Note: the PDK is modified. The flow below ran on ASAP7 with modified .lib files, in which the cells' delays, pin capacitances and power were randomly rescaled. The results are therefore not those of the original ASAP7. The other PDK files (.lef, .gds, wire RC) are unchanged.

### src/rtl/mem_port_arbiter_if.sv
// mem_port_arbiter_if: requester (CPU/DBG) and memory-side signals of the shared memory port.
interface mem_port_arbiter_if #(
  parameter int DATAWIDTH = 16,
  parameter int ADDRWIDTH = 16
);
  logic                 cpu_req;
  logic                 cpu_we;
  logic [ADDRWIDTH-1:0] cpu_addr;
  logic [DATAWIDTH-1:0] cpu_wdata;
  logic                 cpu_gnt;
  logic                 cpu_done;
  logic [DATAWIDTH-1:0] cpu_rdata;
  logic                 dbg_req;
  logic                 dbg_we;
  logic [ADDRWIDTH-1:0] dbg_addr;
  logic [DATAWIDTH-1:0] dbg_wdata;
  logic                 dbg_gnt;
  logic                 dbg_done;
  logic [DATAWIDTH-1:0] dbg_rdata;
  logic                 mem_en;
  logic                 mem_we;
  logic [ADDRWIDTH-1:0] mem_addr;
  logic [DATAWIDTH-1:0] mem_wdata;
  logic [DATAWIDTH-1:0] mem_rdata;
  modport master (
    output cpu_req, cpu_we, cpu_addr, cpu_wdata,
    output dbg_req, dbg_we, dbg_addr, dbg_wdata,
    output mem_rdata,
    input  cpu_gnt, cpu_done, cpu_rdata,
    input  dbg_gnt, dbg_done, dbg_rdata,
    input  mem_en, mem_we, mem_addr, mem_wdata
  );
  modport slave (
    input  cpu_req, cpu_we, cpu_addr, cpu_wdata,
    input  dbg_req, dbg_we, dbg_addr, dbg_wdata,
    input  mem_rdata,
    output cpu_gnt, cpu_done, cpu_rdata,
    output dbg_gnt, dbg_done, dbg_rdata,
    output mem_en, mem_we, mem_addr, mem_wdata
  );
endinterface

### src/rtl/mem_port_arbiter.sv
// mem_port_arbiter: round-robin sharing of one memory port between CPU and DBG, one access in flight.
module mem_port_arbiter #(
  parameter int DATAWIDTH = 16,
  parameter int ADDRWIDTH = 16,
  parameter int MEM_LAT   = 1
) (
  input logic clk,
  input logic rst,
  mem_port_arbiter_if.slave bus
);
  localparam int CW = $clog2(MEM_LAT + 1);
  if (MEM_LAT < 1) begin : g_bad_lat
    $error("mem_port_arbiter: MEM_LAT must be >= 1");
  end
  typedef enum logic [1:0] {IDLE, BUSY, DONE} state_t;
  state_t               state_q, state_d;
  logic                 owner_q, owner_d;
  logic                 last_q, last_d;
  logic                 we_q, we_d;
  logic [ADDRWIDTH-1:0] addr_q, addr_d;
  logic [DATAWIDTH-1:0] wdata_q, wdata_d;
  logic [CW-1:0]        cnt_q, cnt_d;
  logic [DATAWIDTH-1:0] cpu_rdata_q, cpu_rdata_d;
  logic [DATAWIDTH-1:0] dbg_rdata_q, dbg_rdata_d;
  logic                 pick;
  logic                 busy;
  // owner encoding: 0 = CPU, 1 = DBG; on contention the port that did not go last wins
  assign pick = (bus.cpu_req && bus.dbg_req) ? ~last_q : bus.dbg_req;
  always_ff @(posedge clk or posedge rst) begin
    if (rst) begin
      state_q     <= IDLE;
      owner_q     <= 1'b0;
      last_q      <= 1'b1;
      we_q        <= 1'b0;
      addr_q      <= '0;
      wdata_q     <= '0;
      cnt_q       <= '0;
      cpu_rdata_q <= '0;
      dbg_rdata_q <= '0;
    end else begin
      state_q     <= state_d;
      owner_q     <= owner_d;
      last_q      <= last_d;
      we_q        <= we_d;
      addr_q      <= addr_d;
      wdata_q     <= wdata_d;
      cnt_q       <= cnt_d;
      cpu_rdata_q <= cpu_rdata_d;
      dbg_rdata_q <= dbg_rdata_d;
    end
  end
  always_comb begin
    state_d     = state_q;
    owner_d     = owner_q;
    last_d      = last_q;
    we_d        = we_q;
    addr_d      = addr_q;
    wdata_d     = wdata_q;
    cnt_d       = cnt_q;
    cpu_rdata_d = cpu_rdata_q;
    dbg_rdata_d = dbg_rdata_q;
    case (state_q)
      IDLE: if (bus.cpu_req || bus.dbg_req) begin
        owner_d = pick;
        we_d    = pick ? bus.dbg_we    : bus.cpu_we;
        addr_d  = pick ? bus.dbg_addr  : bus.cpu_addr;
        wdata_d = pick ? bus.dbg_wdata : bus.cpu_wdata;
        cnt_d   = CW'(MEM_LAT - 1);
        state_d = BUSY;
      end
      BUSY: if (cnt_q != '0) begin
        cnt_d = cnt_q - CW'(1);
      end else begin
        cpu_rdata_d = (!we_q && !owner_q) ? bus.mem_rdata : cpu_rdata_q;
        dbg_rdata_d = (!we_q &&  owner_q) ? bus.mem_rdata : dbg_rdata_q;
        state_d     = DONE;
      end
      DONE: begin
        last_d  = owner_q;
        state_d = IDLE;
      end
      default: state_d = IDLE;
    endcase
  end
  assign busy          = state_q == BUSY;
  assign bus.mem_en    = busy;
  assign bus.mem_we    = busy && we_q;
  assign bus.mem_addr  = busy ? addr_q  : '0;
  assign bus.mem_wdata = busy ? wdata_q : '0;
  assign bus.cpu_gnt   = busy && !owner_q;
  assign bus.dbg_gnt   = busy &&  owner_q;
  assign bus.cpu_done  = state_q == DONE && !owner_q;
  assign bus.dbg_done  = state_q == DONE &&  owner_q;
  assign bus.cpu_rdata = cpu_rdata_q;
  assign bus.dbg_rdata = dbg_rdata_q;
endmodule

### src/flat_wrapper.sv
// flat-port wrapper written by rule: the top's interface ports become plain ports
module mem_port_arbiter_flat 
#(
  parameter int DATAWIDTH = 16,
  parameter int ADDRWIDTH = 16,
  parameter int MEM_LAT   = 1
)
  (clk, rst, bus_cpu_req, bus_cpu_we, bus_cpu_addr, bus_cpu_wdata, bus_dbg_req, bus_dbg_we, bus_dbg_addr, bus_dbg_wdata, bus_mem_rdata, bus_cpu_gnt, bus_cpu_done, bus_cpu_rdata, bus_dbg_gnt, bus_dbg_done, bus_dbg_rdata, bus_mem_en, bus_mem_we, bus_mem_addr, bus_mem_wdata);
  mem_port_arbiter_if #(.DATAWIDTH(DATAWIDTH), .ADDRWIDTH(ADDRWIDTH)) bus_i ();
  input logic clk;
  input logic rst;
  input wire logic [$bits(bus_i.cpu_req)-1:0] bus_cpu_req;
  input wire logic [$bits(bus_i.cpu_we)-1:0] bus_cpu_we;
  input wire logic [$bits(bus_i.cpu_addr)-1:0] bus_cpu_addr;
  input wire logic [$bits(bus_i.cpu_wdata)-1:0] bus_cpu_wdata;
  input wire logic [$bits(bus_i.dbg_req)-1:0] bus_dbg_req;
  input wire logic [$bits(bus_i.dbg_we)-1:0] bus_dbg_we;
  input wire logic [$bits(bus_i.dbg_addr)-1:0] bus_dbg_addr;
  input wire logic [$bits(bus_i.dbg_wdata)-1:0] bus_dbg_wdata;
  input wire logic [$bits(bus_i.mem_rdata)-1:0] bus_mem_rdata;
  output wire logic [$bits(bus_i.cpu_gnt)-1:0] bus_cpu_gnt;
  output wire logic [$bits(bus_i.cpu_done)-1:0] bus_cpu_done;
  output wire logic [$bits(bus_i.cpu_rdata)-1:0] bus_cpu_rdata;
  output wire logic [$bits(bus_i.dbg_gnt)-1:0] bus_dbg_gnt;
  output wire logic [$bits(bus_i.dbg_done)-1:0] bus_dbg_done;
  output wire logic [$bits(bus_i.dbg_rdata)-1:0] bus_dbg_rdata;
  output wire logic [$bits(bus_i.mem_en)-1:0] bus_mem_en;
  output wire logic [$bits(bus_i.mem_we)-1:0] bus_mem_we;
  output wire logic [$bits(bus_i.mem_addr)-1:0] bus_mem_addr;
  output wire logic [$bits(bus_i.mem_wdata)-1:0] bus_mem_wdata;
  assign bus_i.cpu_req = bus_cpu_req;
  assign bus_i.cpu_we = bus_cpu_we;
  assign bus_i.cpu_addr = bus_cpu_addr;
  assign bus_i.cpu_wdata = bus_cpu_wdata;
  assign bus_i.dbg_req = bus_dbg_req;
  assign bus_i.dbg_we = bus_dbg_we;
  assign bus_i.dbg_addr = bus_dbg_addr;
  assign bus_i.dbg_wdata = bus_dbg_wdata;
  assign bus_i.mem_rdata = bus_mem_rdata;
  assign bus_cpu_gnt = bus_i.cpu_gnt;
  assign bus_cpu_done = bus_i.cpu_done;
  assign bus_cpu_rdata = bus_i.cpu_rdata;
  assign bus_dbg_gnt = bus_i.dbg_gnt;
  assign bus_dbg_done = bus_i.dbg_done;
  assign bus_dbg_rdata = bus_i.dbg_rdata;
  assign bus_mem_en = bus_i.mem_en;
  assign bus_mem_we = bus_i.mem_we;
  assign bus_mem_addr = bus_i.mem_addr;
  assign bus_mem_wdata = bus_i.mem_wdata;
  mem_port_arbiter #(.DATAWIDTH(DATAWIDTH), .ADDRWIDTH(ADDRWIDTH), .MEM_LAT(MEM_LAT)) u_core (.clk(clk), .rst(rst), .bus(bus_i));
endmodule
### config.mk
export PLATFORM = asap7
export DESIGN_NAME = mem_port_arbiter_flat
export DESIGN_NICKNAME = d
export VERILOG_FILES = /design/src/rtl/mem_port_arbiter_if.sv /design/src/rtl/mem_port_arbiter.sv /design/src/flat_wrapper.sv
export SDC_FILE = /design/constraint.sdc
export NUM_CORES = 1
export LEC_CHECK = 0
export BUFFER_PORTS_ARGS = -buffer_cell BUFx2_ASAP7_75t_R
export CELL_PAD_IN_SITES_DETAIL_PLACEMENT = 2
export CELL_PAD_IN_SITES_GLOBAL_PLACEMENT = 2
export CORE_MARGIN = 2.5
export CORE_UTILIZATION = 35
export CORNER = TC
export DETAILED_ROUTE_END_ITERATION = 6
export GPL_ROUTABILITY_DRIVEN = 0
export PLACE_DENSITY_LB_ADDON = 0.1
export SLEW_MARGIN = 5
export SYNTH_ARGS = -nofsm -noshare
export SYNTH_HDL_FRONTEND = slang
export SYNTH_SLANG_ARGS = --single-unit
export TC_NLDM_LIB_FILES = /design/modified/asap7sc7p5t_AO_RVT_TT_nldm_211120.lib /design/modified/asap7sc7p5t_INVBUF_RVT_TT_nldm_220122.lib /design/modified/asap7sc7p5t_OA_RVT_TT_nldm_211120.lib /design/modified/asap7sc7p5t_SIMPLE_RVT_TT_nldm_211120.lib /design/modified/asap7sc7p5t_SEQ_RVT_TT_nldm_220123.lib
### constraint.sdc
# times in ps, capacitances in fF
create_clock -name clk -period 430 [get_ports clk]
set_input_delay 86 -clock clk [delete_from_list [all_inputs] [get_ports clk]]
set_output_delay 86 -clock clk [all_outputs]
set_load 5 [all_outputs]
### asap7_excerpts/config.mk
# Excerpt of asap7/config.mk
# A value set with ?= is a default, which the design's own settings replace.
export DONT_USE_CELLS          = *x1p*_ASAP7* *xp*_ASAP7*
export DONT_USE_CELLS          += SDF* ICG*
export MIN_ROUTING_LAYER       ?= M2
export MIN_CLK_ROUTING_LAYER   ?= M4
export MAX_ROUTING_LAYER       ?= M7
### asap7_excerpts/tech.lef
# Excerpt of asap7/lef/asap7_tech_1x_201209.lef
LAYER M1
  TYPE ROUTING ;
  DIRECTION VERTICAL ;
  PITCH 0.036 ;
  WIDTH 0.018 ;
END M1
LAYER M2
  TYPE ROUTING ;
  DIRECTION HORIZONTAL ;
  WIDTH 0.018 ;
  PITCH 0.045 0.036 ;
END M2
LAYER M3
  TYPE ROUTING ;
  DIRECTION VERTICAL ;
  PITCH 0.036 ;
  WIDTH 0.018 ;
END M3
LAYER M4
  TYPE ROUTING ;
  DIRECTION HORIZONTAL ;
  PITCH 0.048 ;
  WIDTH 0.024 ;
END M4
LAYER M5
  TYPE ROUTING ;
  DIRECTION VERTICAL ;
  PITCH 0.048 ;
  WIDTH 0.024 ;
END M5
LAYER M6
  TYPE ROUTING ;
  DIRECTION HORIZONTAL ;
  PITCH 0.064 ;
  WIDTH 0.032 ;
END M6
LAYER M7
  TYPE ROUTING ;
  DIRECTION VERTICAL ;
  PITCH 0.064 ;
  WIDTH 0.032 ;
  TYPE ROUTING ;
  DIRECTION VERTICAL ;
END M7
# Excerpt of asap7/lef/asap7sc7p5t_28_R_1x_220121a.lef
SITE asap7sc7p5t
  CLASS CORE ;
  SIZE 0.054 BY 0.270 ;
END asap7sc7p5t
### asap7_excerpts/setRC.tcl
# Excerpt of asap7/setRC.tcl
# Resistance in kohm and capacitance in fF, per um of wire. Final timing uses extracted values instead.
set_layer_rc -layer M2 -resistance 4.62311E-02 -capacitance 1.84542E-01
set_layer_rc -layer M3 -resistance 3.63251E-02 -capacitance 1.53955E-01
set_layer_rc -layer M4 -resistance 2.03083E-02 -capacitance 1.89434E-01
set_layer_rc -layer M5 -resistance 1.93005E-02 -capacitance 1.71593E-01
set_layer_rc -layer M6 -resistance 1.18619E-02 -capacitance 1.76146E-01
set_layer_rc -layer M7 -resistance 1.25311E-02 -capacitance 1.47030E-01
set_wire_rc -signal -resistance 3.23151E-02 -capacitance 1.73323E-01
set_wire_rc -clock -resistance 5.13971E-02 -capacitance 1.44549E-01
### asap7_excerpts/modified/cells.lib
/* modified .lib (not the original values) */
/* An excerpt, not the whole library; the values are the modified ones that the flow read. Cells:
   for some kinds of gate, the type with the most instances after synthesis (run 1). It also covers
   part of the worst setup path after layout (run 1). Some of that path's arcs have their delay
   table, with only the index points near the path's slews and loads. Further tables are examples,
   with their first few index points only. All files have the units and conditions of the first.
   Other cells, attributes and tables are omitted. */
/* /design/modified/asap7sc7p5t_AO_RVT_TT_nldm_211120.lib (modified) */
library (asap7sc7p5t_AO_RVT_TT_nldm_211120) {
  delay_model : table_lookup;
  capacitive_load_unit (1,ff);
  leakage_power_unit : "1pW";
  time_unit : "1ps";
  voltage_unit : "1V";
  nom_voltage : 0.7;
  lu_table_template (delay_template_7x7_x1) {
    variable_1 : input_net_transition;
    variable_2 : total_output_net_capacitance;
  }
  power_lut_template (power_template_7x7_x1) {
    variable_1 : input_transition_time;
    variable_2 : total_output_net_capacitance;
  }
  cell (AOI22x1_ASAP7_75t_R) {
    area : 0.1458;
    leakage_power () {
      value : 148.127;
    }
    pin (Y) {
      direction : output;
      function : "(!A1 * !B1) + (!A1 * !B2) + (!A2 * !B1) + (!A2 * !B2)";
      max_capacitance : 46.08;
      timing () {
        related_pin : "A1";
        timing_sense : negative_unate;
        timing_type : combinational;
        cell_rise (delay_template_7x7_x1) {
          index_1 ("5, 10, 20");
          index_2 ("0.72, 1.44, 2.88");
          values ( \
            "7.38538, 9.17253, 12.6898", \
            "8.3496, 10.0933, 13.62", \
            "10.3959, 12.152, 15.6991" \
          );
        }
      }
      internal_power () {
        related_pin : "B2";
        when : "(!A1 * !A2 * B1)";
        rise_power (power_template_7x7_x1) {
          index_1 ("5, 10");
          index_2 ("0.72, 1.44, 2.88");
          values ( \
            "0.761934, 0.769123, 0.775574", \
            "0.747273, 0.75617, 0.765529" \
          );
        }
      }
    }
    pin (A1) {
      direction : input;
      capacitance : 1.52117;
    }
    pin (A2) {
      direction : input;
      capacitance : 1.71177;
    }
    pin (B1) {
      direction : input;
      capacitance : 1.38799;
    }
    pin (B2) {
      direction : input;
      capacitance : 1.59232;
    }
  }
}
/* /design/modified/asap7sc7p5t_INVBUF_RVT_TT_nldm_220122.lib (modified) */
library (asap7sc7p5t_INVBUF_RVT_TT_nldm_211120) {
  lu_table_template (delay_template_7x7_x1) {
    variable_1 : input_net_transition;
    variable_2 : total_output_net_capacitance;
  }
  cell (BUFx2_ASAP7_75t_R) {
    area : 0.0729;
    pin (Y) {
      direction : output;
      function : "A";
      max_capacitance : 92.16;
      timing () {
        related_pin : "A";
        timing_sense : positive_unate;
        timing_type : combinational;
        cell_fall (delay_template_7x7_x1) {
          index_1 ("10, 20");
          index_2 ("2.88, 5.76");
          values ( \
            "15.5605, 19.087", \
            "17.9688, 21.4504" \
          );
        }
      }
    }
    pin (A) {
      direction : input;
      capacitance : 0.646478;
    }
  }
  cell (BUFx3_ASAP7_75t_R) {
    area : 0.08748;
    leakage_power () {
      value : 75.7153;
    }
    pin (Y) {
      direction : output;
      function : "A";
      max_capacitance : 92.16;
    }
    pin (A) {
      direction : input;
      capacitance : 0.761804;
    }
  }
  cell (INVx1_ASAP7_75t_R) {
    area : 0.04374;
    leakage_power () {
      value : 21.4867;
    }
    pin (Y) {
      direction : output;
      function : "!A";
      max_capacitance : 46.08;
    }
    pin (A) {
      direction : input;
      capacitance : 0.781109;
    }
  }
  cell (INVx2_ASAP7_75t_R) {
    area : 0.05832;
    pin (Y) {
      direction : output;
      function : "!A";
      max_capacitance : 92.16;
      timing () {
        related_pin : "A";
        timing_sense : negative_unate;
        timing_type : combinational;
        cell_fall (delay_template_7x7_x1) {
          index_1 ("20, 40, 80");
          index_2 ("2.88, 5.76");
          values ( \
            "11.1606, 15.5718", \
            "14.8562, 20.8391", \
            "19.6992, 28.0708" \
          );
        }
      }
    }
    pin (A) {
      direction : input;
      capacitance : 1.50294;
    }
  }
}
/* /design/modified/asap7sc7p5t_OA_RVT_TT_nldm_211120.lib (modified) */
library (asap7sc7p5t_OA_RVT_TT_nldm_211120) {
  lu_table_template (delay_template_7x7_x1) {
    variable_1 : input_net_transition;
    variable_2 : total_output_net_capacitance;
  }
  cell (OA21x2_ASAP7_75t_R) {
    area : 0.10206;
    leakage_power () {
      value : 147.592;
    }
    pin (Y) {
      direction : output;
      function : "(A1 * B) + (A2 * B)";
      max_capacitance : 92.16;
      timing () {
        related_pin : "A1";
        timing_sense : positive_unate;
        timing_type : combinational;
        cell_rise (delay_template_7x7_x1) {
          index_1 ("5, 10, 20");
          index_2 ("1.44, 2.88, 5.76");
          values ( \
            "13.4623, 15.8161, 19.9015", \
            "14.433, 16.7852, 20.8655", \
            "16.5458, 18.8623, 22.9498" \
          );
        }
      }
    }
    pin (A1) {
      direction : input;
      capacitance : 0.820932;
    }
    pin (A2) {
      direction : input;
      capacitance : 0.865639;
    }
    pin (B) {
      direction : input;
      capacitance : 0.847528;
    }
  }
}
/* /design/modified/asap7sc7p5t_SIMPLE_RVT_TT_nldm_211120.lib (modified) */
library (asap7sc7p5t_SIMPLE_RVT_TT_nldm_211120) {
  lu_table_template (delay_template_7x7_x1) {
    variable_1 : input_net_transition;
    variable_2 : total_output_net_capacitance;
  }
  power_lut_template (power_template_7x7_x1) {
    variable_1 : input_transition_time;
    variable_2 : total_output_net_capacitance;
  }
  cell (AND3x1_ASAP7_75t_R) {
    area : 0.08748;
    leakage_power () {
      value : 59.4484;
    }
    pin (Y) {
      direction : output;
      function : "(A * B * C)";
      max_capacitance : 46.08;
      timing () {
        related_pin : "A";
        timing_sense : positive_unate;
        timing_type : combinational;
        cell_rise (delay_template_7x7_x1) {
          index_1 ("5, 10, 20");
          index_2 ("0.72, 1.44, 2.88");
          values ( \
            "18.8368, 22.0896, 27.6526", \
            "19.9511, 23.2447, 28.7438", \
            "22.416, 25.6148, 31.1681" \
          );
        }
      }
    }
    pin (A) {
      direction : input;
      capacitance : 0.62514;
    }
    pin (B) {
      direction : input;
      capacitance : 0.586196;
    }
    pin (C) {
      direction : input;
      capacitance : 0.585427;
    }
  }
  cell (NAND2x1_ASAP7_75t_R) {
    area : 0.08748;
    leakage_power () {
      value : 35.5818;
    }
    pin (Y) {
      direction : output;
      function : "(!A) + (!B)";
      max_capacitance : 46.08;
      timing () {
        related_pin : "B";
        timing_sense : negative_unate;
        timing_type : combinational;
        cell_rise (delay_template_7x7_x1) {
          index_1 ("20, 40");
          index_2 ("11.52, 23.04");
          values ( \
            "37.1064, 66.6048", \
            "41.9912, 71.6768" \
          );
        }
      }
      internal_power () {
        related_pin : "B";
        rise_power (power_template_7x7_x1) {
          index_1 ("5, 10, 20");
          index_2 ("0.72, 1.44, 2.88");
          values ( \
            "0.302476, 0.314508, 0.324254", \
            "0.290577, 0.300004, 0.310908", \
            "0.278805, 0.285978, 0.296843" \
          );
        }
      }
    }
    pin (A) {
      direction : input;
      capacitance : 1.0694;
    }
    pin (B) {
      direction : input;
      capacitance : 1.06956;
    }
  }
  cell (NOR2x1_ASAP7_75t_R) {
    area : 0.08748;
    leakage_power () {
      value : 54.9821;
    }
    pin (Y) {
      direction : output;
      function : "(!A * !B)";
      max_capacitance : 46.08;
      timing () {
        related_pin : "B";
        timing_sense : negative_unate;
        timing_type : combinational;
        cell_fall (delay_template_7x7_x1) {
          index_1 ("20, 40, 80");
          index_2 ("0.72, 1.44");
          values ( \
            "9.92979, 12.609", \
            "12.9866, 16.6382", \
            "17.1601, 22.0664" \
          );
        }
      }
    }
    pin (A) {
      direction : input;
      capacitance : 1.2517;
    }
    pin (B) {
      direction : input;
      capacitance : 1.27147;
    }
  }
  cell (OR4x1_ASAP7_75t_R) {
    area : 0.10206;
    leakage_power () {
      value : 61.2906;
    }
    pin (Y) {
      direction : output;
      function : "(A) + (B) + (C) + (D)";
      max_capacitance : 46.08;
      timing () {
        related_pin : "A";
        timing_sense : positive_unate;
        timing_type : combinational;
        cell_rise (delay_template_7x7_x1) {
          index_1 ("5, 10, 20");
          index_2 ("0.72, 1.44");
          values ( \
            "8.36783, 10.2686", \
            "9.41867, 11.3104", \
            "11.2259, 13.1188" \
          );
        }
      }
    }
    pin (A) {
      direction : input;
      capacitance : 0.643869;
    }
    pin (B) {
      direction : input;
      capacitance : 0.596003;
    }
    pin (C) {
      direction : input;
      capacitance : 0.591599;
    }
    pin (D) {
      direction : input;
      capacitance : 0.612611;
    }
  }
  cell (TIEHIx1_ASAP7_75t_R) {
    area : 0.04374;
    leakage_power () {
      value : 0.482258;
    }
    pin (H) {
      direction : output;
      function : "1";
    }
  }
}
/* /design/modified/asap7sc7p5t_SEQ_RVT_TT_nldm_220123.lib (modified) */
library (asap7sc7p5t_SEQ_RVT_TT_nldm_220123) {
  lu_table_template (delay_template_7x7) {
    variable_1 : input_net_transition;
    variable_2 : total_output_net_capacitance;
  }
  power_lut_template (passive_power_template_7x1) {
    variable_1 : input_transition_time;
  }
  cell (DFFASRHQNx1_ASAP7_75t_R) {
    area : 0.37908;
    leakage_power () {
      value : 161.591;
    }
    pin (QN) {
      direction : output;
      function : "IQN";
      max_capacitance : 46.08;
      timing () {
        related_pin : "CLK";
        timing_sense : non_unate;
        timing_type : rising_edge;
        cell_rise (delay_template_7x7) {
          index_1 ("10, 20, 40");
          index_2 ("2.88, 5.76");
          values ( \
            "37.369, 45.2695", \
            "39.2526, 47.1503", \
            "42.3741, 50.2741" \
          );
        }
      }
    }
    pin (CLK) {
      direction : input;
      capacitance : 0.45827;
      internal_power () {
        when : "(!D * !RESETN * !SETN * !QN)";
        rise_power (passive_power_template_7x1) {
          index_1 ("5, 10, 20");
          values ( \
            "0.248323, 0.24562, 0.241082" \
          );
        }
      }
    }
    pin (D) {
      direction : input;
      capacitance : 0.556062;
    }
    pin (RESETN) {
      direction : input;
      capacitance : 0.732392;
    }
    pin (SETN) {
      direction : input;
      capacitance : 1.06866;
    }
    ff (IQN,IQNN) {
      clear : "!SETN";
      clocked_on : "CLK";
      next_state : "!D";
      preset : "!RESETN";
    }
  }
}
# results with the modified .lib
[Word-level counts from Yosys, hierarchy flattened]
Index checks and enable logic that the tools add are counted.
Word-level totals
  bits in registers: 70
  bits in latches: 0
  bits in writable memories: 0
  ROM bits: 0
  input bits: 86
  output and inout port bits: 70
  logic and storage cells: 46
  memories: 0
Operators by class
  $add $sub $neg: 1
  multipliers: 0
  divide/modulo/power cells: 0
  $lt $le $gt $ge: 0
  equality and inequality tests: 4
  shift operators: 0
  multiplexer cells: 12
  bitwise logic cells: 2
  reduce and logical (&&, ||, !) cells: 18
Operators with widths (count)
  $mux W16: 4
  $logic_and A1 B1 Y1: 8
  $reduce_and A2 Y1: 3
  $reduce_and A3 Y1: 2
  $mux W1: 4
  $mux W2: 2
  $pmux W2 S2: 1
  $eq A2 B1 Y1 const B: 1
  $eq A2 B2 Y1 const B: 1
  $logic_not A1 Y1: 2
  $logic_not A2 Y1: 1
  $ne A2 B1 Y1 const B: 1
  $ne A2 B2 Y1 const B: 1
  $not A1 Y1: 2
  $pmux W1 S2: 1
  $reduce_bool A2 Y1: 1
  $logic_or A1 B1 Y1: 1
  $sub A1 B1 Y1 const B: 1

[Logic depth before layout (Yosys ltp)]
Gate-level depths: netlist (run 1).
  depth after elaboration: 3
  depth in mapped cells: 6
  gate-level depth less buffers: 4

[Worst setup path after synthesis (run 1)]
OpenSTA, ideal clock, no wires.
  kind: register -> output
  start point: register u_core.state_q[0]
  end point: output bus_mem_addr[0]
  arrival time: 132.5 ps
  data required time: 344.0 ps
  slack: 211.5 ps
  stages on the path, launching flop included: 5
  path buffers: 1
  cell sequence: DFFASRHQNx1 -> INVx2 -> NAND2x1 -> BUFx3 -> NOR2x1
On the way
  word-level cells in the longest chain between the ends: 2
Ends and longest elaborated chain
  from (decl): line mem_port_arbiter.sv:16  | state_t state_q, state_d;
  from (signal assigned): line mem_port_arbiter.sv:41  | state_q <= state_d;
  $eq A2 B1 Y1: line mem_port_arbiter.sv:85  | assign busy = state_q == BUSY;
  $mux W16: line mem_port_arbiter.sv:88  | assign bus.mem_addr = busy ? addr_q : '0;
  to (decl): line flat_wrapper.sv:29  | output wire logic [$bits(bus_i.mem_addr)-1:0] bus_mem_addr;
No other way between the ends.

[Final worst setup path (run 1)]
  start point: register u_core.state_q[0]
  end point: output bus_mem_wdata[6]
On the way
  word-level cells in the longest chain between the ends: 2
Ends and longest elaborated chain
  $eq A2 B1 Y1: line mem_port_arbiter.sv:85
  $mux W16: line mem_port_arbiter.sv:89  | assign bus.mem_wdata = busy ? wdata_q : '0;
  to (decl): line flat_wrapper.sv:30  | output wire logic [$bits(bus_i.mem_wdata)-1:0] bus_mem_wdata;
No other way between the ends.

[The excerpt's cells in the synthesized netlist (run 1)]
Cells by type
  DFFASRHQNx1: count 69, area 26.157 µm²
  NAND2x1: count 65, area 5.686 µm²
  INVx1: count 39, area 1.706 µm²
  NOR2x1: count 35, area 3.062 µm²
  OA21x2: count 34, area 3.470 µm²
  AOI22x1: count 32, area 4.666 µm²
  BUFx3: count 12, area 1.050 µm²
  BUFx2: count 6, area 0.437 µm²
  AND3x1: count 5, area 0.437 µm²
  OR4x1: count 2, area 0.204 µm²
  INVx2: count 2, area 0.117 µm²
  TIEHIx1: count 1, area 0.044 µm²
  types not in the excerpt (9): count 46, area 5.890 µm²
  total: count 348, area 52.925 µm²

[Cell delays on the worst setup path of the routed design (run 1)]
Extracted parasitics: loads include the wires, and delays are computed at the effective capacitance, not at the whole load.
Start of the path
  kind: register -> output
  clock arrival at the launching flip-flop: 41.9 ps
Arc by arc
  DFFASRHQNx1: pins CLK to QN, transitions rise to rise, input wire delay 0.0 ps, slew at the input 15.3 ps, fanout 5, load 4.44 fF, arc delay 42.5 ps, output arrival 84.4 ps
  INVx2: pins A to Y, transitions rise to fall, input wire delay 0.3 ps, slew at the input 30.6 ps, fanout 6, load 4.72 fF, arc delay 16.3 ps, output arrival 101.1 ps
  NAND2x1: pins B to Y, transitions fall to rise, input wire delay 0.2 ps, slew at the input 20.3 ps, fanout 15, load 20.91 fF, arc delay 58.2 ps, output arrival 159.5 ps
  BUFx6f: pins A to Y, transitions rise to rise, input wire delay 2.5 ps, slew at the input 132.9 ps, fanout 20, load 28.34 fF, arc delay 34.0 ps, output arrival 195.9 ps
  NOR2x1: pins B to Y, transitions rise to fall, input wire delay 8.7 ps, slew at the input 43.8 ps, fanout 1, load 0.84 fF, arc delay 14.0 ps, output arrival 218.6 ps
  BUFx2: pins A to Y, transitions fall to fall, input wire delay 0.1 ps, slew at the input 13.9 ps, fanout 1, load 5.26 fF, arc delay 19.1 ps, output arrival 237.7 ps
At the end point
  arrival time: 238.3 ps
  data required time: 344.0 ps
  slack: 105.7 ps

# results with the modified .lib
==> results.ini, run 1 <==
[status]
outcome=finished, final reports clean

[sta]
max_freq_ghz=3.08
finalWorstSetupSlack_ps=106
skew_ps=3.17
period_share_pct=75.4
tightest_slew_ps=228
min_period_ps=324
report.final.hold_viol_count=0
relSlewSlack_pct=28.8
rsz0062_at_grt=no
drv_slew=0
tns_ps=0
setup_viol=0

[route]
vias=3979
routed_wl_um=1590
vias_per_cell=6.09
drc_errors=0
dr.pass1.iters=4
wl_m4_um=219
wl_per_cell_um=2.44
drt_iter0_markers=99
drt-m2-wl_um=524
dr_wl_m3_um=655
ant_nets=0

[clock_network]
cts_resized=0
clkTransAtPathRegs_ps=15
cts_tree=done
cts_buffers=9
postCtsSetupBuffers=0
root_buffer=BUFx4
insertion_delay_ps=42
cts_hold_buf=0
cts.sinks=69
htreeDepth=3
cts_buffer_depth=2

[worst_setup_path]
end_kind=output pin
startpoint_type=register
critical_path_class=reg -> out
path_max_fanout=20
critPathArrivalTime_ps=238
crit_required_ps=344

[die]
die_w_um=17.3
initial_utilization_pct=36.3
die_area_um2=299
placementRows=44
num_io_pins=156
die_y_um=17.3
fp.coreArea_um2=146

[placement]
io_buffers=155
dp_hpwl_um=1250
place_ws_ps=152

[synthesis]
yosysTopAreaCell=DFFASRHQNx1
yosys_warnings=1
netlist_area_um2=52.9
syn-instance-count=348
ys_ff_latch=69
ys_types=21
synth_top_area_share_pct=49.4
avgSynthCellArea_um2=0.152
ys_seq_area_share_pct=49.4
synth_area_leaders=DFFASRHQNx1 (49%), NAND2x1 (11%), AOI22x1 (8.8%)

[power_and_ir_drop]
p_sw_share_pct=46.3
power_leakage_nw=23.1
clockPowerShare_pct=9.9
power.density_nw_per_um2=19600
p_seq_share_pct=31.1
combinationalPowerShare_pct=59.1
p_sw_w=0.000625
p_int_w=0.000726
ir_drop_mv=6.22

[global_route]
grt_pass1_wl_um=2390
grt_util_all_layers_pct=6.52
grt_pass1_vias=4066
grt.overflow.total=0
grt_max_degree=69

[finish]
layout_common_cells=BUFx2 (157), DFFASRHQNx1 (69), TIEHIx1 (69)
multi_input_area_um2=21.9
syn_to_final_growth_pct=29.9
layout.nets=646
drive_above_1_share_pct=37.9
n_fill_cell=1027
layout_commonest_cell=BUFx2
register_area_um2=26.2
diodes=0

[hold_path]
hp-class=reg -> reg

[job]
drv_cap=0

## power groups by stage
stage                     registers, W  clock network [W]  logic (W)
final                         0.000420           0.000133   0.000798
after global routing          0.000427           0.000144   0.000839
after CTS                     0.000421           0.000136   0.000804
after detailed placement      0.000425                  0   0.000802
after global placement        0.000422                  0   0.000792
after floorplan               0.000414                  0   0.000670
## metrics by stage
step                      area, µm²  total power (W)  std cells  util (%)  hold WS (ps)
after floorplan                55.9          0.00108        416         -          33.3
after global placement         67.2          0.00121        637      46.2          34.1
after detailed placement       67.2          0.00123        637      46.2          34.4
after CTS                      68.8          0.00136        653      47.2          34.4
after global routing           68.8          0.00141        653      47.2          34.9
final                          68.8          0.00135        653      47.2          34.3
## flip-flops by register name (all words and copies together), names as in the netlist
register / count
u_core.addr_q: 16
u_core.bus.cpu_rdata: 16
u_core.bus.dbg_rdata: 16
u_core.wdata_q: 16
u_core.state_q: 2
u_core.last_q: 1
u_core.owner_q: 1
u_core.we_q: 1
## worst max-delay path, stage by stage (launching register included)
cell and delay [ps]:
DFFASRHQNx1 43, INVx2 16, NAND2x1 58, BUFx6f 34
NOR2x1 14, BUFx2 19
## cell families (layout without fill, tap and decap cells)
family	Yosys count	after routing	share of synthesized area [%]
other	1	69	0.0826
buffers and inverters	67	216	9.17
DFF	69	69	49.4
and+or+nand+nor	109	109	18.1
AOI/OAI and AO/OA	102	102	23.3
## per-layer routing
layer	vias up	part of all wire [%]	track usage, %
M3	230	41	10.9
M7	-	0	0
M5	2	12	5.28
M1	1479	-	-
M4	117	14	5.07
M6	0	0	0
M2	2151	33	11.5
## area by class of cell
cell class              instances  share of cell area [%]
clock buffers                  13                    2.01
clock inverters                 3                   0.254
inverters                      41                    2.67
multi-input cells             211                    31.8
flip-flops and latches         69                    38.0
well taps                      88                    3.73
tie cells                      69                    4.39
repair buffers                159                    17.1
## path summary, 6_finish.rpt
path,from,to,slack (ps),cells after the start
worst min register to register,u_core.addr_q[7],u_core.addr_q[7],34,1
worst min-delay path,u_core.addr_q[7],u_core.addr_q[7],34,1
worst max-delay path,u_core.state_q[0],bus_mem_wdata[6],106,5
worst max register to register,u_core.state_q[1],u_core.we_q,203,5
min in group asynchronous,rst,u_core.bus.cpu_rdata[2],82,2
max in group asynchronous,rst,u_core.bus.dbg_rdata[10],253,3
## synthesized netlist by cell type
library cell and number:
DFFASRHQNx1 69, AND3x1 5, BUFx4f 3, AOI21x1 32, BUFx6f 1, BUFx3 12, INVx2 2, OA21x2 34
AOI22x1 32, NAND2x1 65, OAI21x1 1, BUFx12f 4, BUFx2 6, AO21x1 2, OR4x1 2, INVx1 39
TIEHIx1 1, AND2x2 1, OR3x1 1, NOR2x1 35, OA22x2 1
(Power assumes the default switching activity.)
==> run 2, diff against run 1 <==
Settings changed: CORE_UTILIZATION 35 to 29.
Clock period 430 ps to 263 ps, I/O delays scaled along.
# results with the modified .lib
==> run 2 against run 1 <==
Against the previous run: final cell count increased by 2.1%; clock skew hardly changed; critical path depth stayed put; clock power grew 57%; worst setup slack worse by 95 ps; sequential cell count did not move; critical path type unchanged; largest cell class unchanged; largest power group unchanged.
==> results.ini, run 2 (synthesis results as in run 1) <==
[status]
outcome=finished, final reports clean

[route]
routed_wl_um=1600  ; +0.38%
vias_per_cell=5.93  ; -2.8%
drc_errors=0  ; unchanged
dr.pass1.iters=4  ; unchanged
drt_iter0_markers=70  ; -29%
wl_per_cell_um=2.40  ; -1.7%
vias=3952  ; -0.68%
ant_nets=0  ; unchanged

[placement]
dp_hpwl_um=1250  ; about the same
io_buffers=155  ; unchanged

[global_route]
grt_util_all_layers_pct=5.67  ; -0.85 points
grt_pass1_wl_um=2390  ; unchanged
grt.overflow.total=0  ; unchanged
grt_max_degree=70  ; +1.4%
grt_pass1_vias=4009  ; -1.4%

[worst_setup_path]
crit_required_ps=210  ; -134 ps
path_max_fanout=21  ; +5.0%
critPathArrivalTime_ps=199  ; -39 ps
reg2reg_depth=5  ; unchanged
startpoint_type=register
r2r_start=u_core.state_q[1]
startpoint=u_core.state_q[0]
critical_path_class=reg -> out
end_kind=output pin

[sta]
setup_viol=0  ; unchanged
tightest_slew_ps=125  ; -103 ps
relSlewSlack_pct=61.0  ; +32 points
period_share_pct=95.8
tns_ps=0  ; unchanged
report.final.hold_viol_count=0  ; unchanged
drv_slew=0  ; unchanged
min_period_ps=252
rsz0062_at_grt=no
hold_ws_ps=27.6  ; -6.70 ps
max_freq_ghz=3.97
skew_ps=3.13  ; -0.0387 ps

[clock_network]
cts_tree=done
clkTransAtPathRegs_ps=15  ; about the same
htreeDepth=3  ; unchanged
cts.sinks=69  ; unchanged
cts_buffers=9  ; unchanged
cts_hold_buf=0  ; unchanged
root_buffer=BUFx4
cts_buffer_depth=2  ; unchanged
insertion_delay_ps=42  ; about the same

[die]
die_w_um=18.5  ; +7.0%
die_area_um2=343  ; +15%
initial_utilization_pct=29.8  ; -6.6 points
fp.coreArea_um2=178  ; +22%
placementRows=49  ; +11%
num_io_pins=156  ; unchanged
die_y_um=18.5  ; +7.0%

[hold_path]
hold_path_startpoint=bus_dbg_addr[2]
hp-class=in -> reg
whs_path_depth=3  ; +2

[job]
drv_cap=0  ; unchanged

[power_and_ir_drop]
ir_drop_mv=6.60  ; +6.0%
power.density_nw_per_um2=31500  ; +60%
power_leakage_nw=23.5  ; +1.8%

[finish]
syn_to_final_growth_pct=31.6
utilization_pct=39.2  ; -8.1 points
layout_commonest_cell=BUFx2
layout.nets=652  ; +0.93%
n_fill_cell=1103  ; +7.4%
drive_above_1_share_pct=38.3  ; +0.44 points
layout_common_cells=BUFx2 (157), DFFASRHQNx1 (69), TIEHIx1 (69)
diodes=0  ; unchanged

## run 2: final timing paths
kind	end	slack [ps]
min in group asynchronous	u_core.wdata_q[4]	33
worst min-delay path	u_core.addr_q[2]	28
max in group asynchronous	u_core.last_q	183
worst max register to register	u_core.addr_q[4]	77
worst max-delay path	bus_mem_addr[0]	11
worst min register to register	u_core.wdata_q[4]	34
## run 2: area by class of cell
| cell class | count | area [µm²] | share of cell area [%] |
|---|---|---|---|
| well taps | 98 | 2.86 | 4.10 |
| flip-flops and latches | 69 | 26.2 | 37.5 |
| tie cells | 69 | 3.02 | 4.33 |
| multi-input cells | 211 | 21.9 | 31.4 |
| inverters | 41 | 1.84 | 2.64 |
| repair buffers | 165 | 12.5 | 17.9 |
| clock inverters | 1 | 0.0583 | 0.0837 |
| clock buffers | 13 | 1.39 | 1.99 |
## run 2: through the flow
stage / area [µm²] / cells / power [W] / setup WS (ps)
2_1_floorplan: 55.9 / 416 / 0.00177 / 7.79
3_3_place_gp: 68.2 / 653 / 0.00199 / 63.2
3_5_place_dp: 68.2 / 653 / 0.00201 / 60.4
4_1_cts: 69.6 / 667 / 0.00222 / 13.6
5_1_grt: 69.7 / 667 / 0.00228 / 0.597
6_report: 69.7 / 667 / 0.00219 / 11.1
## run 2: metal layers
layer  GRT usage [%]  vias up  wire length (µm)
M5              3.86        8               175
M7                 0        -                 0
M2              10.9     2129               564
M3              9.07      216               629
M6                 0        0                 0
M4              4.67      110               229
M1                 -     1489                 -
## run 2: critical path: stages, from the launching register on
cell and delay, ps:
DFFASRHQNx1 42, INVx2 16, NAND2x1 11, BUFx4 29, NOR2x1 18, BUFx2 20
## run 2: repair_timing
item                       CTS  global route
gates resized for setup      0             1
setup endpoints to repair    0             3
setup buffers                0             0
## run 2: power breakdown
part           internal, W  switching, W  total, W
Sequential        0.000523      0.000164  0.000687
Clock             0.000103      0.000106  0.000209
Combinational     0.000551      0.000746   0.00130
Total              0.00118       0.00102   0.00219
==> run 3, diff against run 2 <==
Settings changed: ABC_AREA set to 1, GPL_TIMING_DRIVEN set to 1.
# results with the modified .lib
==> run 3 against run 2 <==
Against the previous run: routed wire length up 22%; sequential power down 13%; cell area up 16%; first-iteration DRC count up 70%; register-to-register slack worse by 11 ps; worst setup slack better by 14 ps; critical endpoint is now bus_dbg_gnt; largest cell class is now multi-input combinational cells.
==> results.ini, run 3 <==
[synthesis]
yosysTopAreaCell=DFFASRHQNx1
ys_ff_latch=69  ; unchanged
syn-instance-count=510  ; +47%
synth_top_area_share_pct=41.5  ; -7.9 points
synthFlopType=DFFASRHQNx1
synth_area_leaders=DFFASRHQNx1 (42%), AOI21x1 (18%), NAND2x1 (14%)
yosys_warnings=1  ; unchanged
ys_seq_area_share_pct=41.5  ; -7.9 points
yosys-top-cells-count=INVx1 (126), NAND2x1 (100), AOI21x1 (99), DFFASRHQNx1 (69), OR3x1 (39)
netlist_area_um2=63.0  ; +19%
async_flop_share_pct=100  ; unchanged
ys_types=19  ; -9.5%
avgSynthCellArea_um2=0.124  ; -19%
synth.most_common_cell=INVx1

[sta]
setup_viol=0  ; unchanged
tns_ps=0  ; unchanged
report.final.hold_viol_count=0  ; unchanged
skew_ps=2.50  ; -0.626 ps
tightest_slew_ps=178  ; +53.2 ps
relSlewSlack_pct=44.4  ; -17 points
rsz0062_at_grt=no
max_freq_ghz=4.21  ; +5.9%
min_period_ps=238  ; -14.1 ps
period_share_pct=90.4  ; -5.4 points
drv_slew=0  ; unchanged

[clock_network]
cts_resized=0  ; unchanged
cts_buffer_depth=2  ; unchanged
cts_buffers=9  ; unchanged
cts_tree=done
root_buffer=BUFx4
cts_hold_buf=0  ; unchanged
htreeDepth=3  ; unchanged
insertion_delay_ps=42  ; about the same
cts.sinks=69  ; unchanged
postCtsSetupBuffers=0  ; unchanged
clkTransAtPathRegs_ps=17  ; +2 ps

[global_route]
grt.overflow.total=0  ; unchanged
grt_util_all_layers_pct=6.11  ; +0.45 points
grt_max_degree=37  ; -47%
grt_pass1_vias=5229  ; +30%
grt_pass1_wl_um=2970  ; +24%

[route]
wl_m4_um=212  ; -7.4%
routed_wl_um=1960  ; +22%
drc_errors=0  ; unchanged
ant_nets=0  ; unchanged
dr_wl_m3_um=896  ; +42%
vias_per_cell=5.91  ; -0.25%
vias=4941  ; +25%
drt-m2-wl_um=681  ; +21%
wl_per_cell_um=2.34  ; -2.3%
dr.pass1.iters=4  ; unchanged
drt_iter0_markers=119  ; +70%

[die]
initial_utilization_pct=30.0  ; +0.22 points
num_io_pins=156  ; unchanged
die_y_um=19.7  ; +6.6%
die_area_um2=390  ; +14%
placementRows=53  ; +8.2%
die_w_um=19.7  ; +6.6%
fp.coreArea_um2=210  ; +18%

[finish]
n_fill_cell=1430  ; +30%
layout_common_cells=BUFx2 (155), INVx1 (125), NAND2x1 (100)
diodes=0  ; unchanged
layout.nets=811  ; +24%
syn_to_final_growth_pct=27.9
layout_commonest_cell=BUFx2
drive_above_1_share_pct=26.7  ; -12 points
utilization_pct=38.3  ; -0.84 points
final_cell_area_um2=80.6  ; +16%

[worst_setup_path]
startpoint=u_core.state_q[1]
path_max_fanout=22  ; +4.8%
startpoint_type=register
critical_path_class=reg -> out
critPathArrivalTime_ps=185  ; -14 ps
crit_required_ps=210  ; about the same
end_kind=output pin
r2r_start=u_core.state_q[0]

[power_and_ir_drop]
ir_drop_mv=6.26  ; -5.1%
p_sw_w=0.00125  ; +23%
clockPowerShare_pct=10.7  ; +1.2 points
p_seq_share_pct=23.7  ; -7.6 points
p_sw_share_pct=49.1  ; +2.7 points
power.density_nw_per_um2=31500  ; +0.21%
p_int_w=0.00129  ; +10%
combinationalPowerShare_pct=65.7  ; +6.6 points
power_leakage_nw=26.4  ; +12%

[hold_path]
hold_path_startpoint=bus_dbg_wdata[6]
hp-class=in -> reg

[placement]
dpl_cell_area_um2=78.6  ; +15%
dp_hpwl_um=1530  ; +22%
io_buffers=155  ; unchanged

[status]
outcome=finished, final reports clean

[job]
drv_cap=0  ; unchanged

==> run 3: final cells by class <==
type	instances	area, µm²	area share (%)
Clock buffer	14	1.85	2.30
Clock inverter	2	0.146	0.181
Inverter	128	5.67	7.04
Multi-Input combinational cell	276	27.7	34.3
Sequential cell	69	26.2	32.5
Tap cell	106	3.09	3.84
Tie cell	69	3.02	3.75
Timing Repair Buffer	172	13.0	16.1
==> run 3: metal layers <==
metal  vias to the layer above  track usage, %  share of wire (%)
M1                        1934               -                  -
M2                        2677            11.7                 35
M3                         229            11.7                 46
M4                         101            3.56                 11
M5                           0            3.17                8.5
M6                           0               0                  0
M7                           -               0                  0
==> run 3: through the flow <==
| stage | hold WS (ps) | setup slack (ps) | power, W | std cells |
|---|---|---|---|---|
| floorplan | 41.0 | 7.79 | 0.00200 | 578 |
| global placement | 42.1 | 74.0 | 0.00229 | 820 |
| detailed placement | 42.6 | 68.7 | 0.00231 | 820 |
| CTS | 23.3 | 25.4 | 0.00258 | 836 |
| global route | 21.8 | 15.5 | 0.00266 | 836 |
| finish | 25.4 | 25.3 | 0.00254 | 836 |
==> run 3: path summary, 6_finish.rpt <==
path | depth (start not counted) | slack (ps) | end
worst max-delay path | 5 | 25 | bus_dbg_gnt
min in group asynchronous | 2 | 38 | u_core.owner_q
max in group asynchronous | 3 | 166 | u_core.wdata_q[10]
worst max register to register | 6 | 67 | u_core.bus.dbg_rdata[12]
worst min register to register | 3 | 42 | u_core.wdata_q[1]
worst min-delay path | 3 | 25 | u_core.wdata_q[6]
==> run 3: logic make-up after synthesis <==
| logic type | count (synthesis) | synth area share, % |
|---|---|---|
| and+or+nand+nor | 174 | 25.1 |
| buffers and inverters | 164 | 14.5 |
| AOI/OAI and AO/OA | 102 | 18.8 |
| DFF | 69 | 41.5 |
| other | 1 | 0.0694 |
==> run 3: power groups by stage <==
stage / sequential [W] / clock (W) / combinational (W)
global route: 0.000611 / 0.000289 / 0.00176
floorplan: 0.000599 / 0 / 0.00141
detailed placement: 0.000611 / 0 / 0.00170
finish: 0.000601 / 0.000271 / 0.00167
CTS: 0.000603 / 0.000279 / 0.00170
global placement: 0.000606 / 0 / 0.00168
==> run 3: critical path, stage by stage (launching register included) <==
cell and delay (ps):
DFFASRHQNx1 46, INVx1 15, BUFx3 23, OR3x1 23
INVx1 7, BUFx2 18
